This design was run with a modified .lib file in place of the original IHP SG13G2 PDK's. Gate delays, capacitances and power were changed (see the excerpt below), so these are not the results of the original IHP SG13G2. The PDK's .lef, .gds and wire RC files are unchanged.

### config.mk
export PLATFORM = ihp-sg13g2
export DESIGN_NAME = mul_div_unit
export DESIGN_NICKNAME = d
export VERILOG_FILES = /design/src/rtl/mul_div_unit_pkg.sv /design/src/rtl/mdu_iter_core.sv /design/src/rtl/mul_div_unit.sv
export SDC_FILE = /design/constraint.sdc
export NUM_CORES = 1
export LEC_CHECK = 0
export BUFFER_PORTS_ARGS = -buffer_cell sg13g2_buf_4
export CAP_MARGIN = 10
export CORE_MARGIN = 20
export CORE_UTILIZATION = 63
export CTS_BUF_LIST = sg13g2_buf_8
export CTS_CLUSTER_SIZE = 8
export DETAILED_ROUTE_END_ITERATION = 10
export HOLD_SLACK_MARGIN = 0.08
export LIB_FILES = /design/modified/sg13g2_stdcell_typ_1p20V_25C.lib
export PLACE_DENSITY = 0.84
export SLEW_MARGIN = 20
export SYNTH_ARGS = -nofsm -noshare
export SYNTH_HDL_FRONTEND = slang
export SYNTH_HIERARCHICAL = 1
export SYNTH_SLANG_ARGS = --single-unit
### constraint.sdc
create_clock -name clk -period 3 [get_ports clk]
set_input_delay 0.3 -clock clk [delete_from_list [all_inputs] [get_ports clk]]
set_output_delay 0.3 -clock clk [all_outputs]
set_load 0.1 [all_outputs]
### src/rtl/mul_div_unit_pkg.sv
// mul_div_unit_pkg: op encodings, FSM states and default width for the multiply/divide unit
package mul_div_unit_pkg;
  localparam int MDU_WIDTH = 32;
  localparam logic [2:0] MDU_MULT  = 3'b000;
  localparam logic [2:0] MDU_MULTU = 3'b001;
  localparam logic [2:0] MDU_DIV   = 3'b010;
  localparam logic [2:0] MDU_DIVU  = 3'b011;
  localparam logic [2:0] MDU_MTHI  = 3'b100;
  localparam logic [2:0] MDU_MTLO  = 3'b101;
  typedef enum logic [1:0] {IDLE, RUN, FIX} mdu_state_e;
endpackage

### src/rtl/mdu_iter_core.sv
// mdu_iter_core: one shift-add multiply step or one restoring divide step on the 2*WIDTH+1-bit accumulator
module mdu_iter_core #(
  parameter int WIDTH = 32
) (
  input  logic [2*WIDTH:0] acc,
  input  logic [WIDTH-1:0] operand,
  input  logic             div,
  output logic [2*WIDTH:0] next
);
  logic [WIDTH:0] sum;
  logic [WIDTH:0] rem;
  logic [WIDTH:0] diff;
  logic           ge;
  // multiply: {carry,high} += operand when the multiplier lsb is set, then shift right;
  // divide: shift the next dividend bit into the remainder and subtract when it fits
  always_comb begin
    sum  = acc[2*WIDTH:WIDTH] + {1'b0, operand & {WIDTH{acc[0]}}};
    rem  = {acc[2*WIDTH-1:WIDTH], acc[WIDTH-1]};
    diff = rem - {1'b0, operand};
    ge   = rem >= {1'b0, operand};
    next = div ? {ge ? diff : rem, acc[WIDTH-2:0], ge} : {1'b0, sum, acc[WIDTH-1:1]};
  end
endmodule

### src/rtl/mul_div_unit.sv
// mul_div_unit: iterative multiply/divide unit with architectural HI/LO registers
module mul_div_unit
  import mul_div_unit_pkg::*;
#(
  parameter int WIDTH = MDU_WIDTH
) (
  input  logic             clk,
  input  logic             reset,
  input  logic             start,
  input  logic [2:0]       op,
  input  logic [WIDTH-1:0] opr1,
  input  logic [WIDTH-1:0] opr2,
  input  logic             cancel,
  output logic             busy,
  output logic             done,
  output logic [WIDTH-1:0] hi,
  output logic [WIDTH-1:0] lo
);
  localparam int CW = $clog2(WIDTH);
  mdu_state_e state, next_state;
  logic [CW-1:0]      cnt;
  logic [2*WIDTH:0]   acc, acc_next;
  logic [WIDTH-1:0]   b_reg;
  logic               is_div, neg_q, neg_r;
  logic               accept, md_accept, last, sgn, s1, s2;
  logic [WIDTH-1:0]   a_mag, b_mag, q, r, q_s, r_s, res_hi, res_lo;
  logic [2*WIDTH-1:0] prod_s;
  assign busy = state != IDLE;
  // acceptance and magnitude conversion of the signed operands
  always_comb begin
    accept    = start & (state == IDLE) & ~cancel;
    md_accept = accept & ~op[2];
    last      = cnt == CW'(WIDTH - 1);
    sgn       = ~op[0];
    s1        = sgn & opr1[WIDTH-1];
    s2        = sgn & opr2[WIDTH-1];
    a_mag     = s1 ? -opr1 : opr1;
    b_mag     = s2 ? -opr2 : opr2;
  end
  // sign correction of the finished iteration; a zero divisor forces an all-ones quotient
  always_comb begin
    prod_s = neg_q ? -acc[2*WIDTH-1:0] : acc[2*WIDTH-1:0];
    q      = acc[WIDTH-1:0];
    r      = acc[2*WIDTH-1:WIDTH];
    q_s    = (b_reg == '0) ? '1 : neg_q ? -q : q;
    r_s    = neg_r ? -r : r;
    res_hi = is_div ? r_s : prod_s[2*WIDTH-1:WIDTH];
    res_lo = is_div ? q_s : prod_s[WIDTH-1:0];
  end
  mdu_iter_core #(.WIDTH(WIDTH)) u_core (
    .acc(acc),
    .operand(b_reg),
    .div(is_div),
    .next(acc_next)
  );
  // FSM state register
  always_ff @(posedge clk or posedge reset)
    if (reset) state <= IDLE;
    else state <= next_state;
  // next state: cancel always returns to IDLE
  always_comb begin
    next_state = IDLE;
    if (!cancel)
      next_state = state == IDLE ? (md_accept ? RUN : IDLE) : state == RUN ? (last ? FIX : RUN) : IDLE;
  end
  // datapath: operand latch, iteration, HI/LO writes and done pulse
  always_ff @(posedge clk or posedge reset) begin
    if (reset) begin
      cnt    <= '0;
      acc    <= '0;
      b_reg  <= '0;
      is_div <= 1'b0;
      neg_q  <= 1'b0;
      neg_r  <= 1'b0;
      hi     <= '0;
      lo     <= '0;
      done   <= 1'b0;
    end else begin
      done <= 1'b0;
      if (md_accept) begin
        acc    <= {{(WIDTH+1){1'b0}}, a_mag};
        b_reg  <= b_mag;
        is_div <= op[1];
        neg_q  <= s1 ^ s2;
        neg_r  <= s1;
        cnt    <= '0;
      end else if (cancel) begin
        cnt <= '0;
      end else if (state == RUN) begin
        acc <= acc_next;
        cnt <= last ? '0 : cnt + 1'b1;
      end
      if (state == FIX && !cancel) begin
        hi   <= res_hi;
        lo   <= res_lo;
        done <= 1'b1;
      end
      if (accept && op == MDU_MTHI) hi <= opr1;
      if (accept && op == MDU_MTLO) lo <= opr1;
    end
  end
endmodule

### ihp-sg13g2_excerpts/config.mk
# Excerpt of ihp-sg13g2/config.mk
# The design's config.mk overrides what is set with ?=.
export DONT_USE_CELLS += \
sg13g2_lgcp_1 \
sg13g2_sighold \
sg13g2_slgcp_1 \
sg13g2_dfrbp_2
export CORE_MARGIN ?= 17.5
export PLACE_DENSITY ?= 0.65
export MIN_ROUTING_LAYER    ?= Metal2
export MAX_ROUTING_LAYER    ?= Metal5
### ihp-sg13g2_excerpts/tech.lef
# Excerpt of ihp-sg13g2/lef/sg13g2_tech.lef
LAYER Metal1
  TYPE ROUTING ;
  DIRECTION HORIZONTAL ;
  PITCH 0.42 ;
  WIDTH 0.16 ;
END Metal1
LAYER Metal2
  TYPE ROUTING ;
  DIRECTION VERTICAL ;
  PITCH 0.48 ;
  WIDTH 0.20 ;
END Metal2
LAYER Metal3
  TYPE ROUTING ;
  DIRECTION HORIZONTAL ;
  PITCH 0.42 ;
  WIDTH 0.20 ;
END Metal3
LAYER Metal4
  TYPE ROUTING ;
  DIRECTION VERTICAL ;
  PITCH 0.48 ;
  WIDTH 0.20 ;
END Metal4
LAYER Metal5
  TYPE ROUTING ;
  DIRECTION HORIZONTAL ;
  PITCH 0.42 ;
  WIDTH 0.20 ;
END Metal5
# Excerpt of ihp-sg13g2/lef/sg13g2_stdcell.lef
SITE CoreSite
  CLASS CORE ;
  SIZE 0.48 BY 3.78 ;
END CoreSite
### ihp-sg13g2_excerpts/setRC.tcl
# Excerpt of ihp-sg13g2/setRC.tcl
# Resistance in kohm and capacitance in pF, per um of wire. Final timing uses extracted values instead.
set_layer_rc -layer Metal2 -resistance 2.53519E-03 -capacitance 1.69121E-04
set_layer_rc -layer Metal3 -resistance 1.54329E-03 -capacitance 1.82832E-04
set_layer_rc -layer Metal4 -resistance 6.31424E-04 -capacitance 1.66454E-04
set_layer_rc -layer Metal5 -resistance 6.84051E-04 -capacitance 8.57431E-05
set_wire_rc -signal -resistance 2.07259E-03 -capacitance 1.73072E-04
set_wire_rc -clock -resistance 2.48603E-03 -capacitance 1.44812E-04
### ihp-sg13g2_excerpts/modified/cells.lib
/* modified .lib (not the original values) */
/* Excerpt of the modified library that the flow read. Cells: for some kinds of gate, the type with
   the most total area after synthesis (run 1). Some cells of the worst setup path after synthesis
   (run 1) are included. Delay tables are given for some arcs of that path, cut to the rows and
   columns near its slews and loads. Where several tables fit an arc's edges, the slowest sets its
   delay; tables that set no delay on this path are left out. Further tables are examples, with
   their first few index points only. Everything else is left out. */
/* /design/modified/sg13g2_stdcell_typ_1p20V_25C.lib (modified) */
library (sg13g2_stdcell_typ_1p20V_25C) {
  delay_model : table_lookup;
  capacitive_load_unit (1,pf);
  leakage_power_unit : "1pW";
  time_unit : "1ns";
  voltage_unit : "1V";
  nom_voltage : 1.2;
  power_lut_template (POWER_7x7ds1) {
    variable_1 : input_transition_time;
    variable_2 : total_output_net_capacitance;
  }
  lu_table_template (TIMING_DELAY_7x7ds1) {
    variable_1 : input_net_transition;
    variable_2 : total_output_net_capacitance;
  }
  power_lut_template (passive_POWER_7x1ds1) {
    variable_1 : input_transition_time;
  }
  cell (sg13g2_a21oi_1) {
    area : 9.072;
    cell_leakage_power : 77.8444;
    pin (Y) {
      direction : "output";
      function : "!((A1*A2)+B1)";
      max_capacitance : 0.3;
    }
    pin (A1) {
      direction : "input";
      capacitance : 0.00241114;
    }
    pin (A2) {
      direction : "input";
      capacitance : 0.00243959;
    }
    pin (B1) {
      direction : "input";
      capacitance : 0.00230263;
    }
  }
  cell (sg13g2_a22oi_1) {
    area : 10.8486;
    pin (Y) {
      direction : "output";
      function : "!((A1*A2)+(B1*B2))";
      max_capacitance : 0.3;
      timing () {
        related_pin : "B2";
        timing_sense : negative_unate;
        timing_type : combinational;
        when : "(A1 * !A2)";
        cell_fall (TIMING_DELAY_7x7ds1) {
          index_1 ("0.0186, 0.0966");
          index_2 ("0.001, 0.0234");
          values ( \
            "0.0332186, 0.123368", \
            "0.0574563, 0.163602" \
          );
        }
      }
    }
    pin (A1) {
      direction : "input";
      capacitance : 0.00248289;
    }
    pin (A2) {
      direction : "input";
      capacitance : 0.00247655;
    }
    pin (B1) {
      direction : "input";
      capacitance : 0.0024303;
    }
    pin (B2) {
      direction : "input";
      capacitance : 0.00241231;
    }
  }
  cell (sg13g2_and2_1) {
    area : 9.072;
    pin (X) {
      direction : "output";
      function : "(A*B)";
      max_capacitance : 0.3;
      timing () {
        related_pin : "A";
        timing_sense : positive_unate;
        timing_type : combinational;
        cell_fall (TIMING_DELAY_7x7ds1) {
          index_1 ("0.0186, 0.0966");
          index_2 ("0.001, 0.0234");
          values ( \
            "0.0389025, 0.0774856", \
            "0.0620569, 0.101602" \
          );
        }
      }
    }
    pin (A) {
      direction : "input";
      capacitance : 0.00213575;
    }
    pin (B) {
      direction : "input";
      capacitance : 0.00213034;
    }
  }
  cell (sg13g2_and3_1) {
    area : 12.7008;
    cell_leakage_power : 82.1307;
    pin (X) {
      direction : "output";
      function : "(A*B*C)";
      max_capacitance : 0.3;
    }
    pin (A) {
      direction : "input";
      capacitance : 0.00213;
    }
    pin (B) {
      direction : "input";
      capacitance : 0.0021121;
    }
    pin (C) {
      direction : "input";
      capacitance : 0.00211888;
    }
  }
  cell (sg13g2_buf_1) {
    area : 7.2576;
    cell_leakage_power : 76.1187;
    pin (X) {
      direction : "output";
      function : "A";
      max_capacitance : 0.3;
    }
    pin (A) {
      direction : "input";
      capacitance : 0.00156174;
    }
  }
  cell (sg13g2_buf_2) {
    area : 9.072;
    pin (X) {
      direction : "output";
      function : "A";
      max_capacitance : 0.6;
      timing () {
        related_pin : "A";
        timing_sense : positive_unate;
        timing_type : combinational;
        cell_rise (TIMING_DELAY_7x7ds1) {
          index_1 ("0.0186, 0.0966");
          index_2 ("0.001, 0.0468");
          values ( \
            "0.0448546, 0.100962", \
            "0.0748067, 0.131778" \
          );
        }
      }
    }
    pin (A) {
      direction : "input";
      capacitance : 0.00180729;
    }
  }
  cell (sg13g2_dfrbpq_1) {
    area : 48.9888;
    cell_leakage_power : 444.149;
    pin (Q) {
      direction : "output";
      function : "IQ";
      max_capacitance : 0.3;
      timing () {
        related_pin : "CLK";
        timing_sense : non_unate;
        timing_type : rising_edge;
        cell_fall (TIMING_DELAY_7x7ds1) {
          index_1 ("0.0186, 0.0966");
          index_2 ("0.001, 0.0234, 0.039");
          values ( \
            "0.178971, 0.242577, 0.282728", \
            "0.222597, 0.286349, 0.326659" \
          );
        }
      }
    }
    pin (CLK) {
      direction : "input";
      capacitance : 0.00196647;
      internal_power () {
        rise_power (passive_POWER_7x1ds1) {
          index_1 ("0.0186, 0.0966, 0.174");
          values ( \
            "0.0108259, 0.0104473, 0.0104732" \
          );
        }
      }
    }
    pin (D) {
      direction : "input";
      capacitance : 0.00100793;
    }
    pin (RESET_B) {
      direction : "input";
      capacitance : 0.00361153;
    }
    ff (IQ,IQN) {
      clear : "RESET_B'";
      clocked_on : "CLK";
      next_state : "D";
    }
  }
  cell (sg13g2_inv_1) {
    area : 5.4432;
    cell_leakage_power : 49.7725;
    pin (Y) {
      direction : "output";
      function : "!(A)";
      max_capacitance : 0.3;
      timing () {
        related_pin : "A";
        timing_sense : negative_unate;
        timing_type : combinational;
        cell_rise (TIMING_DELAY_7x7ds1) {
          index_1 ("0.0186, 0.0966");
          index_2 ("0.001, 0.0234, 0.039");
          values ( \
            "0.0143953, 0.0594278, 0.0896959", \
            "0.0278834, 0.0891653, 0.120639" \
          );
        }
      }
    }
    pin (A) {
      direction : "input";
      capacitance : 0.00194987;
    }
  }
  cell (sg13g2_mux2_1) {
    area : 18.144;
    cell_leakage_power : 204.461;
    pin (X) {
      direction : "output";
      function : "(!S*A0)+(S*A1)";
      max_capacitance : 0.3;
      timing () {
        related_pin : "A0";
        timing_sense : positive_unate;
        timing_type : combinational;
        cell_rise (TIMING_DELAY_7x7ds1) {
          index_1 ("0.0186, 0.0966");
          index_2 ("0.001, 0.0234");
          values ( \
            "0.0676534, 0.128128", \
            "0.0980647, 0.158824" \
          );
        }
      }
    }
    pin (A0) {
      direction : "input";
      capacitance : 0.00194638;
    }
    pin (A1) {
      direction : "input";
      capacitance : 0.00201923;
    }
    pin (S) {
      direction : "input";
      capacitance : 0.00353522;
    }
  }
  cell (sg13g2_nand2_1) {
    area : 7.2576;
    cell_leakage_power : 33.3107;
    pin (Y) {
      direction : "output";
      function : "!(A*B)";
      max_capacitance : 0.3;
    }
    pin (A) {
      direction : "input";
      capacitance : 0.00277049;
    }
    pin (B) {
      direction : "input";
      capacitance : 0.002859;
    }
  }
  cell (sg13g2_nand3_1) {
    area : 9.072;
    pin (Y) {
      direction : "output";
      function : "!(A*B*C)";
      max_capacitance : 0.3;
      timing () {
        related_pin : "C";
        timing_sense : negative_unate;
        timing_type : combinational;
        cell_fall (TIMING_DELAY_7x7ds1) {
          index_1 ("0.0186, 0.0966");
          index_2 ("0.001, 0.0234");
          values ( \
            "0.0445779, 0.15016", \
            "0.0646565, 0.174535" \
          );
        }
      }
    }
    pin (A) {
      direction : "input";
      capacitance : 0.00276458;
    }
    pin (B) {
      direction : "input";
      capacitance : 0.00288911;
    }
    pin (C) {
      direction : "input";
      capacitance : 0.00286;
    }
  }
  cell (sg13g2_nor2_1) {
    area : 7.2576;
    cell_leakage_power : 58.8757;
    pin (Y) {
      direction : "output";
      function : "!(A+B)";
      max_capacitance : 0.3;
    }
    pin (A) {
      direction : "input";
      capacitance : 0.00206766;
    }
    pin (B) {
      direction : "input";
      capacitance : 0.00198496;
    }
  }
  cell (sg13g2_nor4_2) {
    area : 21.7728;
    pin (Y) {
      direction : "output";
      function : "!(A+B+C+D)";
      max_capacitance : 0.6;
      timing () {
        related_pin : "B";
        timing_sense : negative_unate;
        timing_type : combinational;
        cell_rise (TIMING_DELAY_7x7ds1) {
          index_1 ("0.0186, 0.0966");
          index_2 ("0.001, 0.0468");
          values ( \
            "0.139387, 0.499384", \
            "0.172621, 0.534359" \
          );
        }
      }
    }
    pin (A) {
      direction : "input";
      capacitance : 0.00391604;
    }
    pin (B) {
      direction : "input";
      capacitance : 0.00388767;
    }
    pin (C) {
      direction : "input";
      capacitance : 0.003857;
    }
    pin (D) {
      direction : "input";
      capacitance : 0.0037631;
    }
  }
  cell (sg13g2_o21ai_1) {
    area : 9.072;
    cell_leakage_power : 86.1152;
    pin (Y) {
      direction : "output";
      function : "!((A1+A2)*B1)";
      max_capacitance : 0.3;
      timing () {
        related_pin : "A1";
        timing_sense : negative_unate;
        timing_type : combinational;
        cell_fall (TIMING_DELAY_7x7ds1) {
          index_1 ("0.0186, 0.0966, 0.174");
          index_2 ("0.001, 0.0234");
          values ( \
            "0.0583918, 0.178144", \
            "0.0922474, 0.222459", \
            "0.113256, 0.259935" \
          );
        }
      }
      internal_power () {
        related_pin : "B1";
        rise_power (POWER_7x7ds1) {
          index_1 ("0.0186, 0.0966, 0.174");
          index_2 ("0.001, 0.0234, 0.039");
          values ( \
            "0.001519, 0.00197964, 0.0019728", \
            "0.00138144, 0.00176794, 0.00180289", \
            "0.00151444, 0.00163819, 0.00176049" \
          );
        }
      }
    }
    pin (A1) {
      direction : "input";
      capacitance : 0.00269724;
    }
    pin (A2) {
      direction : "input";
      capacitance : 0.00267248;
    }
    pin (B1) {
      direction : "input";
      capacitance : 0.0025677;
    }
  }
  cell (sg13g2_or2_1) {
    area : 9.072;
    cell_leakage_power : 74.6817;
    pin (X) {
      direction : "output";
      function : "(A+B)";
      max_capacitance : 0.3;
    }
    pin (A) {
      direction : "input";
      capacitance : 0.00180219;
    }
    pin (B) {
      direction : "input";
      capacitance : 0.0016769;
    }
  }
  cell (sg13g2_or4_2) {
    area : 16.3296;
    pin (X) {
      direction : "output";
      function : "(A+B+C+D)";
      max_capacitance : 0.6;
      timing () {
        related_pin : "A";
        timing_sense : positive_unate;
        timing_type : combinational;
        cell_rise (TIMING_DELAY_7x7ds1) {
          index_1 ("0.0186, 0.0966, 0.174");
          index_2 ("0.001, 0.0468");
          values ( \
            "0.0536233, 0.105803", \
            "0.0849383, 0.13729", \
            "0.107735, 0.161329" \
          );
        }
      }
    }
    pin (A) {
      direction : "input";
      capacitance : 0.00187458;
    }
    pin (B) {
      direction : "input";
      capacitance : 0.00182144;
    }
    pin (C) {
      direction : "input";
      capacitance : 0.00179835;
    }
    pin (D) {
      direction : "input";
      capacitance : 0.00173598;
    }
  }
  cell (sg13g2_xnor2_1) {
    area : 14.5152;
    cell_leakage_power : 120.756;
    pin (Y) {
      direction : "output";
      function : "!(A^B)";
      max_capacitance : 0.3;
      timing () {
        related_pin : "A";
        timing_sense : non_unate;
        timing_type : combinational;
        cell_rise (TIMING_DELAY_7x7ds1) {
          index_1 ("0.0186, 0.0966, 0.174");
          index_2 ("0.001, 0.0234");
          values ( \
            "0.0440608, 0.150996", \
            "0.0663696, 0.177052", \
            "0.0802282, 0.199557" \
          );
        }
      }
      internal_power () {
        related_pin : "B";
        rise_power (POWER_7x7ds1) {
          index_1 ("0.0186, 0.0966");
          index_2 ("0.001, 0.0234");
          values ( \
            "0.00501144, 0.00499061", \
            "0.00479901, 0.00489833" \
          );
        }
      }
    }
    pin (A) {
      direction : "input";
      capacitance : 0.00517205;
    }
    pin (B) {
      direction : "input";
      capacitance : 0.00468125;
    }
  }
}
Results with the modified .lib:
The excerpt's cells in the synthesized netlist (run 1)
- cells by type (library cell ; count ; area of all instances (µm²)):
    dfrbpq_1 ; 172 ; 8426.1
    o21ai_1 ; 301 ; 2730.7
    xnor2_1 ; 151 ; 2191.8
    nand2_1 ; 252 ; 1828.9
    buf_1 ; 224 ; 1625.7
    a21oi_1 ; 144 ; 1306.4
    nor2_1 ; 156 ; 1132.2
    mux2_1 ; 51 ; 925.3
    a22oi_1 ; 79 ; 857.0
    nand3_1 ; 76 ; 689.5
    and3_1 ; 36 ; 457.2
    inv_1 ; 84 ; 457.2
    and2_1 ; 39 ; 353.8
    buf_2 ; 39 ; 353.8
    or2_1 ; 29 ; 263.1
    nor4_2 ; 10 ; 217.7
    or4_2 ; 1 ; 16.3
    types not in the excerpt (21) ; 465 ; 5503.1
    all cells ; 2309 ; 29335.9

Worst setup path after synthesis (run 1), arc by arc
OpenSTA, ideal clock, no wires.
- path kind: register to register
- clock arrival at the launching flip-flop: 0.0000 ns
- arc by arc (library cell ; pins ; transitions ; slew at the input (ns) ; load (pF) ; arc delay (ns)):
    dfrbpq_1 ; CLK to Q ; rise to fall ; 0.0000 ; 0.0163 ; 0.2120
    buf_16 ; A to X ; fall to fall ; 0.0677 ; 0.0239 ; 0.0725
    a21o_2 ; B1 to X ; fall to fall ; 0.0177 ; 0.0092 ; 0.1240
    a221oi_1 ; B1 to Y ; fall to rise ; 0.0384 ; 0.0019 ; 0.1058
    or4_2 ; A to X ; rise to rise ; 0.0897 ; 0.0047 ; 0.0864
    nand3_1 ; C to Y ; rise to fall ; 0.0199 ; 0.0064 ; 0.0703
    a221oi_1 ; B1 to Y ; fall to rise ; 0.0620 ; 0.0077 ; 0.1642
    o21ai_1 ; A1 to Y ; rise to fall ; 0.1585 ; 0.0122 ; 0.1807
    a221oi_1 ; B2 to Y ; fall to rise ; 0.1295 ; 0.0048 ; 0.1727
    a21o_1 ; A1 to X ; rise to rise ; 0.1301 ; 0.0048 ; 0.1340
    a21o_1 ; A2 to X ; rise to rise ; 0.0361 ; 0.0054 ; 0.1019
    a22oi_1 ; B2 to Y ; rise to fall ; 0.0366 ; 0.0050 ; 0.0554
    a221oi_1 ; B1 to Y ; fall to rise ; 0.0551 ; 0.0018 ; 0.1109
    buf_2 ; A to X ; rise to rise ; 0.0896 ; 0.0128 ; 0.0868
    o21ai_1 ; A1 to Y ; rise to fall ; 0.0324 ; 0.0042 ; 0.0819
    and2_1 ; A to X ; fall to fall ; 0.0582 ; 0.0039 ; 0.0557
    nor4_2 ; B to Y ; fall to rise ; 0.0168 ; 0.0028 ; 0.1529
    nand2_1 ; A to Y ; rise to fall ; 0.1167 ; 0.0025 ; 0.0501
    o21ai_1 ; B1 to Y ; fall to rise ; 0.0352 ; 0.0010 ; 0.0394
- arrival time: 2.0574 ns
- required time: 2.8488 ns
- path slack: 0.7914 ns

Results with the modified .lib:
==> summary.txt, run 1 <==
Final layout
  – # fillers: 2221
  – Antenna Cells: 0
  – Share of cells above drive strength 1: 8.32%
  – Final net count: 2562
  – Finished Layout Cells: roughly 2500
  – Syn-to-layout area delta: 9.78%
  – Top reg by flops: acc
  – Multi-input logic area: 18100 um^2
  – Max reg flops: 65
  – Register Area: 8430 um^2

Detailed routing
  – Drt wl/cell: 29.1 um
  – Drt pass-1 iters: 5
  – Avg Vias per Cell: slightly above 7
  – DR vias: 17900
  – Post-route DRC: 0
  – Antenna Nets Post-Route: 0
  – Total wire length: 72700 um
  – Iteration-0 DRC Markers: 1744

Floorplan
  – Row Count: 56
  – Die ar.: roughly 65000 um^2
  – Initial core utilization: approximately 64%
  – Die X-Extent: 256 um
  – CORE AREA: 45600 um^2
  – Die H: 256 um
  – Number of I/O pins: between 100 and 150
  – TAP cells: 0

Power
  – Switching share of power: 40.6%
  – Clk pwr share: 15.1%
  – Max VDD drop: approximately 11000 uV
  – Leak pwr: 0.636 uW
  – Power Density: 340 nW/um^2
  – Switching pwr: ~4400 uW
  – Seq pwr share: 39.2%
  – Comb power frac: 45.7%
  – Internal Power: 6510 uW

Timing
  – Setup TNS: 0 ns
  – Clk_skew: 0.0143 ns
  – Max Freq: 0.355 GHz
  – Final Max Slew Viols: 0
  – Unrepaired setup endpoints after global routing: false
  – Final setup vio count: 0
  – Measured slew at the worst slew-check pin: 0.615 ns
  – Slew Limit Headroom: about three quarters
  – Final hold vios: 0
  – Fin crit period: 2.82 ns
  – Max-fanout violation count: 1
  – Final Cycle Share: 93.8%

Yosys
  – Mux cell area share after synthesis: about 3.2%
  – Mapped cell area: 29300 um^2
  – Post-synth top area cell: dfrbpq_1
  – Synth area leaders: dfrbpq_1 29%, o21ai_1 9.3%, xnor2_1 7.5%, nand2_1 6.2%, buf_1 5.5%
  – Post-synthesis simple-gate area fraction: ~27%
  – Post-synthesis xor/xnor area fraction: 10.7%
  – Seq/Total Area, Yosys: approximately 29%
  – Synth unique cells: 38
  – Compound-Gate Fraction of Synth Area: 20.3%
  – Synthesized area per cell: 12.7 um^2
  – Synth Net Count: approximately 2400
  – Yosys warns: 4
  – FF+latch count, synth: 172
  – Synth Flop Type: dfrbpq_1
  – Area share of the largest cell type after synthesis: 28.7%
  – Cell count after synthesis: ~2300
  – Top-count cell post-synth: o21ai_1
  – Largest family of logic cells by synthesized area: simple AND/OR/NAND/NOR gates
  – Top cells by count, synth: 301 x o21ai_1, 252 x nand2_1, 224 x buf_1, 172 x dfrbpq_1, 156 x nor2_1

Worst setup path
  – Critical path type: register to register
  – WP data required: 3.07 ns
  – CP endpoint kind: register
  – Worst Path Arrival: ~2.9 ns
  – Crit path max fanout: 8
  – CP startpoint kind: register

GRT
  – Initial antenna violation count: 0
  – Number of global-route vias before repair: 16400
  – GRT Resource Usage Total: around 14%
  – Total gr overflow: 0
  – Largest net degree at the start of global routing: 17
  – First-pass GRT wire length: 112000 um

Placed design
  – DP Cell Count: between 2000 and 2500
  – IO Port Bufs: 136
  – DP HPWL: 58500 um
  – GPL Wtd Cong: 0.545

Status
  – Failing checks: fanout limit
  – Status: complete, but fails checks

Run
  – Max-Cap Viols: 0

Min path
  – Hold Path Class: input port to register

Clock network
  – CTS Buffer Depth: 3
  – Clock Root Buffer: buf_8
  – Clock Sinks: 172
  – Clock buffer count from CTS: 49
  – Post-CTS Hold Fix Bufs: 0
  – CTS tree: built
  – H-tree levels: 5
  – Worst-path clk slew: 0.02 ns
  – Worst-Skew Late Latency: 0.22 ns
-- final timing paths --
kind | from | endpoint | slack, ns | cells past startpoint
worst max-delay path | acc[38] | acc[56] | 0.18 | 20
worst min-delay path | opr1[29] | lo[29] | 0.25 | 3
worst max register to register | acc[38] | acc[56] | 0.18 | 20
worst min register to register | b_reg[19] | b_reg[19] | 0.32 | 2
max in group asynchronous | reset | b_reg[7] | 1.77 | 7
min in group asynchronous | reset | acc[31] | 0.40 | 2
-- placed cells by master (no fill, tap or decap), types with 8 or more instances in the layout --
cell type and instances:
o21ai_1 301, buf_1 274, nand2_1 252, dfrbpq_1 172, nor2_1 156, xnor2_1 151, a21oi_1 144, buf_4 136
inv_1 96, a22oi_1 79, nor3_1 77, nand3_1 76, xor2_1 66, nand2b_1 58, mux2_1 51, buf_8 49
nand4_1 45, a21o_1 44, and2_1 39, and3_1 36, nor2b_1 35, nor4_1 34, a221oi_1 33, or2_1 29
or3_1 14, or4_1 14, nor4_2 11, nand3b_1 9, and4_1 8
-- metrics by stage --
step                total power [uW]  area [um^2]  hold slack, ns  utilization (%)  worst slack [ns]
floorplan                       7820        29300           0.293                -             0.791
global placement                8950        31000           0.298             67.9             0.307
detailed placement              9120        31000           0.311             67.9             0.171
CTS                            10800        32200           0.232             70.5             0.168
global route                   11500        32200           0.193             70.6            0.0302
finish                         11000        32200           0.247             70.6             0.185
-- power by group through the flow --
stage | combinational [uW] | clock [uW] | sequential [uW]
5_1_grt | 5440 | 1760 | 4350
2_1_floorplan | 3160 | 0 | 4660
3_5_place_dp | 4830 | 0 | 4290
6_report | 5000 | 1660 | 4290
4_1_cts | 4860 | 1650 | 4280
3_3_place_gp | 4680 | 0 | 4270
-- what timing repair did --
| action | 4_1_cts | 5_1_grt |
|---|---|---|
| resized for setup | 0 | 1 |
| setup endpoints to repair | 0 | 11 |
| setup buffers | 0 | 2 |
-- logic make-up (layout without fill, tap and decap cells) --
logic type,after synthesis,count (layout)
and+or+nand+nor,898,898
AOI/OAI and AO/OA,603,603
buffers and inverters,368,560
xor gates and xnor gates,217,217
DFF,172,172
muxes,51,51
-- layout make-up --
| type | count | area share, % |
|---|---|---|
| clock buffers | 49 | 3.59 |
| clock inverters | 12 | 0.203 |
| inverters | 86 | 1.48 |
| multi-input cells | 1769 | 56.2 |
| flip-flops and latches | 172 | 26.2 |
| repair buffers | 413 | 12.4 |
-- routing by layer --
metal | global-route usage, % | vias to the layer above | wire length [um]
Metal1 | - | 8431 | -
Metal2 | 35.3 | 8288 | 33600
Metal3 | 22.5 | 1121 | 32400
Metal4 | 0.928 | 27 | 6510
Metal5 | 0.0159 | - | 155
-- critical path, cell delays in order (launching register included) --
cell	delay, ns
dfrbpq_1	0.29
buf_1	0.18
buf_1	0.15
a21oi_1	0.08
or2_1	0.07
or4_2	0.14
nand3_1	0.06
a221oi_1	0.07
buf_2	0.09
buf_1	0.05
o21ai_1	0.17
a22oi_1	0.12
o21ai_1	0.23
a21oi_2	0.11
a22oi_1	0.13
a221oi_1	0.16
o21ai_1	0.19
nor2_1	0.10
nor4_2	0.17
nand2_1	0.07
o21ai_1	0.05
No activity file was read; power rests on OpenSTA's default activity.
==> inputs of run 2 (changes only) <==
--- a/config.mk
+++ b/config.mk
@@ -5,6 +5,7 @@
 export SDC_FILE = /design/constraint.sdc
 export NUM_CORES = 1
 export LEC_CHECK = 0
+export ABC_AREA = 1
 export BUFFER_PORTS_ARGS = -buffer_cell sg13g2_buf_4
 export CAP_MARGIN = 10
 export CORE_MARGIN = 20
Results with the modified .lib:
==> run 2 against run 1 <==
The flow still finishes with violations (fanout limit). Register-to-register slack better by 0.19 ns. Highest routed layer unchanged. Sequential power hardly changed. Final area is 3.9% lower. Maximum frequency is 7.1% higher. First-iteration DRC count is 43% lower. Worst hold slack worse by 0.0014 ns. Core utilization is 1.9 points higher. Non-clock buffer count is 124 lower. Combinational power is 2% lower. Synthesized cell count is 9.4% higher. Global-route usage is 0.66 points lower.
==> summary.txt, run 2 <==
Timing
  – Unrepaired setup endpoints after global routing: false (unchanged)
  – Final Cycle Share: 87.6% (was 93.8%)
  – Measured slew at the worst slew-check pin: 0.423 ns (was 0.615 ns)
  – Final setup vio count: 0 (unchanged)
  – Final Max Slew Viols: 0 (unchanged)
  – Slew Limit Headroom: 83.1% (was 75.5%)
  – Final hold vios: 0 (unchanged)
  – Min Hold Slack: 0.246 ns (was 0.247 ns)
  – Fin crit period: 2.63 ns (was 2.82 ns)
  – Clk_skew: 0.00699 ns (was 0.0143 ns)
  – Max-fanout violation count: 1 (unchanged)
  – Setup TNS: 0 ns (unchanged)
  – Max Freq: 0.381 GHz (was 0.355 GHz)

Final layout
  – Syn-to-layout area delta: 11.9% (was 9.78%)
  – Final net count: 2837 (was 2562)
  – Final Cell Area: 31000 um^2 (was 32200 um^2)
  – # fillers: 2203 (was 2221)
  – Max reg flops: 65 (unchanged)
  – Share of cells above drive strength 1: 9.62% (was 8.32%)
  – Antenna Cells: 0 (unchanged)
  – Commonest non-fill, non-tap cell in the layout: nand2_1 (was o21ai_1)
  – Most frequent cells in the layout: 732 x nand2_1, 556 x inv_1, 309 x nand3_1 (was 301 x o21ai_1, 274 x buf_1, 252 x nand2_1)
  – Top reg by flops: acc (unchanged)
  – Final core utilization: 72.5% (was 70.6%)

Power
  – Power Density: 350 nW/um^2 (was 340 nW/um^2)
  – Leak pwr: 0.541 uW (was 0.636 uW)
  – Switching pwr: 4530 uW (was 4450 uW)
  – Seq pwr share: 39.6% (was 39.2%)
  – Max VDD drop: 28100 uV (was 10900 uV)
  – Clk pwr share: 15.1% (about the same)
  – Switching share of power: 41.8% (was 40.6%)
  – Internal Power: 6320 uW (was 6510 uW)
  – Comb power frac: 45.3% (was 45.7%)

Yosys
  – Synth Flop Type: dfrbpq_1 (unchanged)
  – Top cells by count, synth: 732 x nand2_1, 544 x inv_1, 309 x nand3_1, 248 x o21ai_1, 172 x dfrbpq_1 (was 301 x o21ai_1, 252 x nand2_1, 224 x buf_1, 172 x dfrbpq_1, 156 x nor2_1)
  – Mapped cell area: 27700 um^2 (was 29300 um^2)
  – Synth area leaders: dfrbpq_1 30%, nand2_1 19%, inv_1 11%, nand3_1 10%, o21ai_1 8.1% (was dfrbpq_1 29%, o21ai_1 9.3%, xnor2_1 7.5%, nand2_1 6.2%, buf_1 5.5%)
  – Synthesized area per cell: 10.9 um^2 (was 12.7 um^2)
  – Synth Net Count: 2598 (was 2380)
  – Cell count after synthesis: 2527 (was 2309)
  – Top-count cell post-synth: nand2_1 (was o21ai_1)
  – Area share of the largest cell type after synthesis: 30.5% (was 28.7%)
  – FF+latch count, synth: 172 (unchanged)
  – Seq/Total Area, Yosys: 30.5% (was 28.7%)
  – Post-synth top area cell: dfrbpq_1 (unchanged)
  – Yosys warns: 4 (unchanged)
  – Synth unique cells: 32 (was 38)

Min path
  – Hold_sp: opr2[12] (was opr1[29])
  – Hold Path Class: input port to register (unchanged)
  – Hold Path End: b_reg[12] (was lo[29])
  – WHS Path Cells: 3 (unchanged)

Placed design
  – IO Port Bufs: 136 (unchanged)
  – GPL Wtd Cong: 0.550 (was 0.545)
  – Area after DPL: 29700 um^2 (was 31000 um^2)
  – DP HPWL: 52900 um (was 58500 um)

Detailed routing
  – WL Metal3: 28600 um (was 32400 um)
  – DR vias: 16700 (was 17900)
  – Antenna Nets Post-Route: 0 (unchanged)
  – Avg Vias per Cell: 6.01 (was 7.14)
  – Total wire length: 64100 um (was 72700 um)
  – Metal4 routed WL: 4080 um (was 6510 um)
  – Post-route DRC: 0 (unchanged)
  – Drt wl/cell: 23.1 um (was 29.1 um)
  – Metal2 WL: 31500 um (was 33600 um)
  – Iteration-0 DRC Markers: 991 (was 1744)
  – Drt pass-1 iters: 5 (unchanged)

Clock network
  – Worst-path clk slew: 0.02 ns (about the same)
  – CTS tree: built (unchanged)
  – H-tree levels: 5 (unchanged)
  – CTS Buffer Depth: 3 (unchanged)
  – Post-CTS Hold Fix Bufs: 0 (unchanged)
  – Worst-Skew Late Latency: 0.21 ns (was 0.22 ns)
  – Clock Sinks: 172 (unchanged)
  – Post-CTS Resized: 0 (unchanged)
  – Setup bufs post-CTS: 0 (unchanged)
  – Clock buffer count from CTS: 49 (unchanged)
  – Clock Root Buffer: buf_8 (unchanged)

Worst setup path
  – FF-to-FF setup slack: 0.37 ns (was 0.18 ns)
  – Max incr delay on CP: 0.26 ns (was 0.29 ns)
  – CP endpoint kind: register (unchanged)
  – R2r startpoint: acc[32] (was acc[38])
  – CP most frequent cell: nand2_1 (was o21ai_1)
  – Reg2Reg Depth: 42 (was 20)
  – Critical path type: register to register (unchanged)
  – CP startpoint kind: register (unchanged)
  – Worst Path Arrival: 2.70 ns (was 2.88 ns)
  – Crit path max fanout: 8 (unchanged)
  – Slowest cell on the critical path: dfrbpq_1 (unchanged)
  – Reg-to-Reg End: acc[32] (was acc[56])
  – WP data required: 3.08 ns (was 3.07 ns)

GRT
  – Total gr overflow: 0 (unchanged)
  – Initial antenna violation count: 0 (unchanged)
  – Grt Metal4 use: 0.563% (was 0.928%)
  – Global route hottest layer: Metal2 (unchanged)
  – Largest net degree at the start of global routing: 17 (unchanged)
  – First-pass GRT wire length: 102000 um (was 112000 um)
  – Number of global-route vias before repair: 16100 (was 16400)
  – Metal3 usage: 21.8% (was 22.5%)
  – Metal2 GRT Util: 33.5% (was 35.3%)
  – GRT Resource Usage Total: 13.7% (was 14.3%)

Run
  – Max-Cap Viols: 0 (unchanged)

Floorplan
  – Row Count: 54 (was 56)
  – CORE AREA: 42700 um^2 (was 45600 um^2)
  – Die ar.: 62300 um^2 (was 65400 um^2)
  – Number of I/O pins: 137 (unchanged)
  – Initial core utilization: 64.8% (was 64.3%)
  – Die X-Extent: 250 um (was 256 um)
  – Die H: 250 um (was 256 um)
  – TAP cells: 0 (unchanged)

Status
  – Failing checks: fanout limit (unchanged)
  – Status: complete, but fails checks (unchanged)
## run 2: changes by cell type after synthesis, sizes merged, moves of 124 or more
cell / change
a21oi: -124
buf: -181
nand3: +233
inv: +484
nor2: -148
nand2: +521
## run 2: power by group through the flow
stage	clock network, uW	logic [uW]	registers (uW)
finish	1640	4920	4290
floorplan	0	2900	4960
CTS	1620	4830	4290
global route	1740	5460	4360
detailed placement	0	4800	4300
global placement	0	4650	4290
## run 2: kinds of logic after synthesis
logic type / count (synthesis) / share of synthesized area (%)
flip-flops: 172 / 30.5
XOR/XNOR: 102 / 5.35
buffers and inverters: 671 / 15.1
AND/OR/NAND/NOR: 1218 / 36.1
AO/OA/AOI/OAI: 364 / 13.0
## run 2: worst max-delay path: cells and delay by family (launching register included)
family / cells / cell delay, ns
AO/OA/AOI/OAI: 2 / 0.16
buffers and inverters: 4 / 0.36
flip-flops: 1 / 0.26
AND/OR/NAND/NOR: 36 / 1.74
## run 2: metrics by stage
stage	total power [uW]	instances	setup WS, ns
2_1_floorplan	7860	2527	0.940
6_report	10800	2776	0.372
4_1_cts	10700	2776	0.431
3_3_place_gp	8940	2715	0.519
3_5_place_dp	9100	2715	0.441
5_1_grt	11600	2776	0.0813
## run 2: layout make-up
cell class | count | area (um^2) | area share, %
multi-input combinational | 1684 | 15100 | 48.6
inverter | 570 | 3180 | 10.3
timing repair buffer | 289 | 3080 | 9.96
clock inverter | 12 | 65.3 | 0.211
clock buffer | 49 | 1160 | 3.73
sequential | 172 | 8430 | 27.2
## run 2: layer usage
metal,part of all wire [%],up-vias
Metal1,-,8480
Metal2,49,7522
Metal3,45,687
Metal4,6.4,2
Metal5,0.0016,-
## run 2: how the worst max path moves through the flow
stage	start	to	slack (ns)	depth (start not counted)
after floorplan	reset	acc[0]	0.94	1
after global placement	acc[32]	acc[38]	0.52	42
after detailed placement	acc[32]	acc[32]	0.44	42
after CTS	b_reg[0]	acc[32]	0.43	41
after global routing	acc[32]	acc[32]	0.08	42
final	acc[32]	acc[32]	0.37	42
==> inputs of run 3 (changes only) <==
==> constraint.sdc (replaced) <==
create_clock -name clk -period 2.85 [get_ports clk]
set_input_delay 0.285 -clock clk [delete_from_list [all_inputs] [get_ports clk]]
set_output_delay 0.285 -clock clk [all_outputs]
set_load 0.1 [all_outputs]
Results with the modified .lib:
==> run 3 against run 2 <==
The run still ends with fanout limit unresolved. Maximum frequency grew 0.69%. Sequential share of layout area is essentially flat. Core utilization is essentially flat. Worst hold slack lost 0.017 ns. Combinational power grew 5.5%. Critical path depth shrank 5. Final area is essentially flat. Wire length grew 1.3%. Largest cell class unchanged.
==> summary.txt, run 3 (synthesis gave the netlist of run 2 again) <==
Final layout
  – Most frequent cells in the layout: 732 x nand2_1, 556 x inv_1, 309 x nand3_1 (unchanged)
  – Final core utilization: 72.5% (about the same)
  – # fillers: 2167 (was 2203)
  – Max reg flops: 65 (unchanged)
  – Final net count: 2838 (was 2837)
  – Antenna Cells: 0 (unchanged)
  – Commonest non-fill, non-tap cell in the layout: nand2_1 (unchanged)
  – Share of cells above drive strength 1: 9.72% (was 9.62%)
  – Syn-to-layout area delta: 12.0% (was 11.9%)
  – Top reg by flops: acc (unchanged)

Placed design
  – Dpl ws: 0.316 ns (was 0.441 ns)
  – GPL Wtd Cong: 0.555 (was 0.550)
  – IO Port Bufs: 136 (unchanged)
  – DP HPWL: 53100 um (was 52900 um)

Timing
  – Max-fanout violation count: 1 (unchanged)
  – Final Max Slew Viols: 0 (unchanged)
  – Fin crit period: 2.61 ns (was 2.63 ns)
  – Clk_skew: 0.00672 ns (was 0.00699 ns)
  – Final setup vio count: 0 (unchanged)
  – Setup TNS: 0 ns (unchanged)
  – Final hold vios: 0 (unchanged)
  – Slew Limit Headroom: 84.6% (was 83.1%)
  – Worst setup margin: 0.240 ns (was 0.372 ns)
  – Unrepaired setup endpoints after global routing: false (unchanged)
  – Measured slew at the worst slew-check pin: 0.386 ns (was 0.423 ns)
  – Final Cycle Share: 91.6% (was 87.6%)
  – Max Freq: 0.383 GHz (was 0.381 GHz)

Power
  – Power Density: 370 nW/um^2 (was 350 nW/um^2)
  – Leak pwr: 0.543 uW (was 0.541 uW)
  – Max VDD drop: 15100 uV (was 28100 uV)

Clock network
  – CTS tree: built (unchanged)
  – CTS Buffer Depth: 3 (unchanged)
  – Setup bufs post-CTS: 0 (unchanged)
  – Clock buffer count from CTS: 49 (unchanged)
  – Clock Root Buffer: buf_8 (unchanged)
  – Clock Sinks: 172 (unchanged)
  – Post-CTS Hold Fix Bufs: 0 (unchanged)
  – Worst-path clk slew: 0.02 ns (about the same)
  – H-tree levels: 5 (unchanged)
  – Worst-Skew Late Latency: 0.22 ns (was 0.21 ns)

Detailed routing
  – Iteration-0 DRC Markers: 1287 (was 991)
  – Drt wl/cell: 23.4 um (was 23.1 um)
  – Avg Vias per Cell: 6.09 (was 6.01)
  – Drt pass-1 iters: 5 (unchanged)
  – Antenna Nets Post-Route: 0 (unchanged)
  – DR vias: 16900 (was 16700)
  – Total wire length: 64900 um (was 64100 um)
  – Post-route DRC: 0 (unchanged)

Worst setup path
  – Buffer and inverter count on the worst path: 3 (was 4)
  – CP startpoint kind: register (unchanged)
  – CP endpoint kind: register (unchanged)
  – Max incr delay on CP: 0.28 ns (was 0.26 ns)
  – CP most frequent cell: nand2_2 (was nand2_1)
  – Crit path max fanout: 7 (was 8)
  – Critical path type: register to register (unchanged)
  – Worst Path Arrival: 2.69 ns (was 2.70 ns)
  – Slowest cell on the critical path: dfrbpq_1 (unchanged)
  – WP data required: 2.93 ns (was 3.08 ns)
  – Crit-path leading delay family: simple AND/OR/NAND/NOR gates (unchanged)

Floorplan
  – Die X-Extent: 250 um (unchanged)
  – Row Count: 54 (unchanged)
  – Die H: 250 um (unchanged)
  – TAP cells: 0 (unchanged)
  – CORE AREA: 42700 um^2 (unchanged)
  – Die ar.: 62300 um^2 (unchanged)
  – Initial core utilization: 64.8% (unchanged)
  – Number of I/O pins: 137 (unchanged)

Run
  – Max-Cap Viols: 0 (unchanged)

GRT
  – Total gr overflow: 0 (unchanged)
  – GRT Resource Usage Total: 13.7% (about the same)
  – Largest net degree at the start of global routing: 17 (unchanged)
  – Number of global-route vias before repair: 16000 (was 16100)
  – Initial antenna violation count: 0 (unchanged)
  – First-pass GRT wire length: 103000 um (was 102000 um)

Min path
  – Hold Path Class: input port to register (unchanged)

Status
  – Failing checks: fanout limit (unchanged)
  – Status: complete, but fails checks (unchanged)
==> run 3: cell type report <==
type / instances / area (um^2) / area share [%]
Clock inverter: 12 / 65.3 / 0.211
Sequential cell: 172 / 8430 / 27.2
Multi-Input combinational cell: 1684 / 15100 / 48.6
Inverter: 570 / 3180 / 10.3
Clock buffer: 49 / 1160 / 3.73
Timing Repair Buffer: 290 / 3100 / 10.0
==> run 3: metal layers <==
layer	track usage (%)	share of wire, %	up-vias	wire length [um]
Metal5	0	0.029	-	19
Metal4	0.598	7.6	6	4940
Metal3	21.7	45	834	28900
Metal2	34.1	48	7597	31100
Metal1	-	-	8485	-
==> run 3: final timing paths <==
| kind | start | to | slack, ns | cells past startpoint |
|---|---|---|---|---|
| max in group asynchronous | reset | b_reg[22] | 1.68 | 7 |
| hold reg to reg | cnt[0] | cnt[0] | 0.31 | 2 |
| hold / removal | opr2[14] | b_reg[14] | 0.23 | 3 |
| setup reg to reg | acc[0] | acc[62] | 0.24 | 37 |
| min in group asynchronous | reset | lo[1] | 0.34 | 2 |
| setup / recovery | acc[0] | acc[62] | 0.24 | 37 |
==> run 3: worst min-delay path, cell delays in order <==
cell,delay (ns)
buf_4,0.05
nand2_1,0.03
a22oi_1,0.04
==> run 3: stage by stage <==
step                      hold slack, ns  instance area [um^2]  total power (uW)  instances
after global placement             0.296                 29800              9420       2716
after floorplan                    0.283                 27700              8270       2527
final                              0.229                 31000             11500       2777
after detailed placement           0.304                 29800              9570       2716
after CTS                          0.207                 31000             11300       2777
after global routing               0.208                 31000             12200       2777
==> run 3: repair_timing <==
action                     4_1_cts  5_1_grt
setup endpoints to repair        0        1
hold endpoints to repair         0        0
gates resized for setup          0        1
==> run 3: where the power goes <==
part / total, uW / internal, uW / switching, uW
sequential: 4520 / 4090 / 427
clock: 1750 / 1090 / 653
combinational: 5190 / 1470 / 3720
total: 11500 / 6660 / 4800
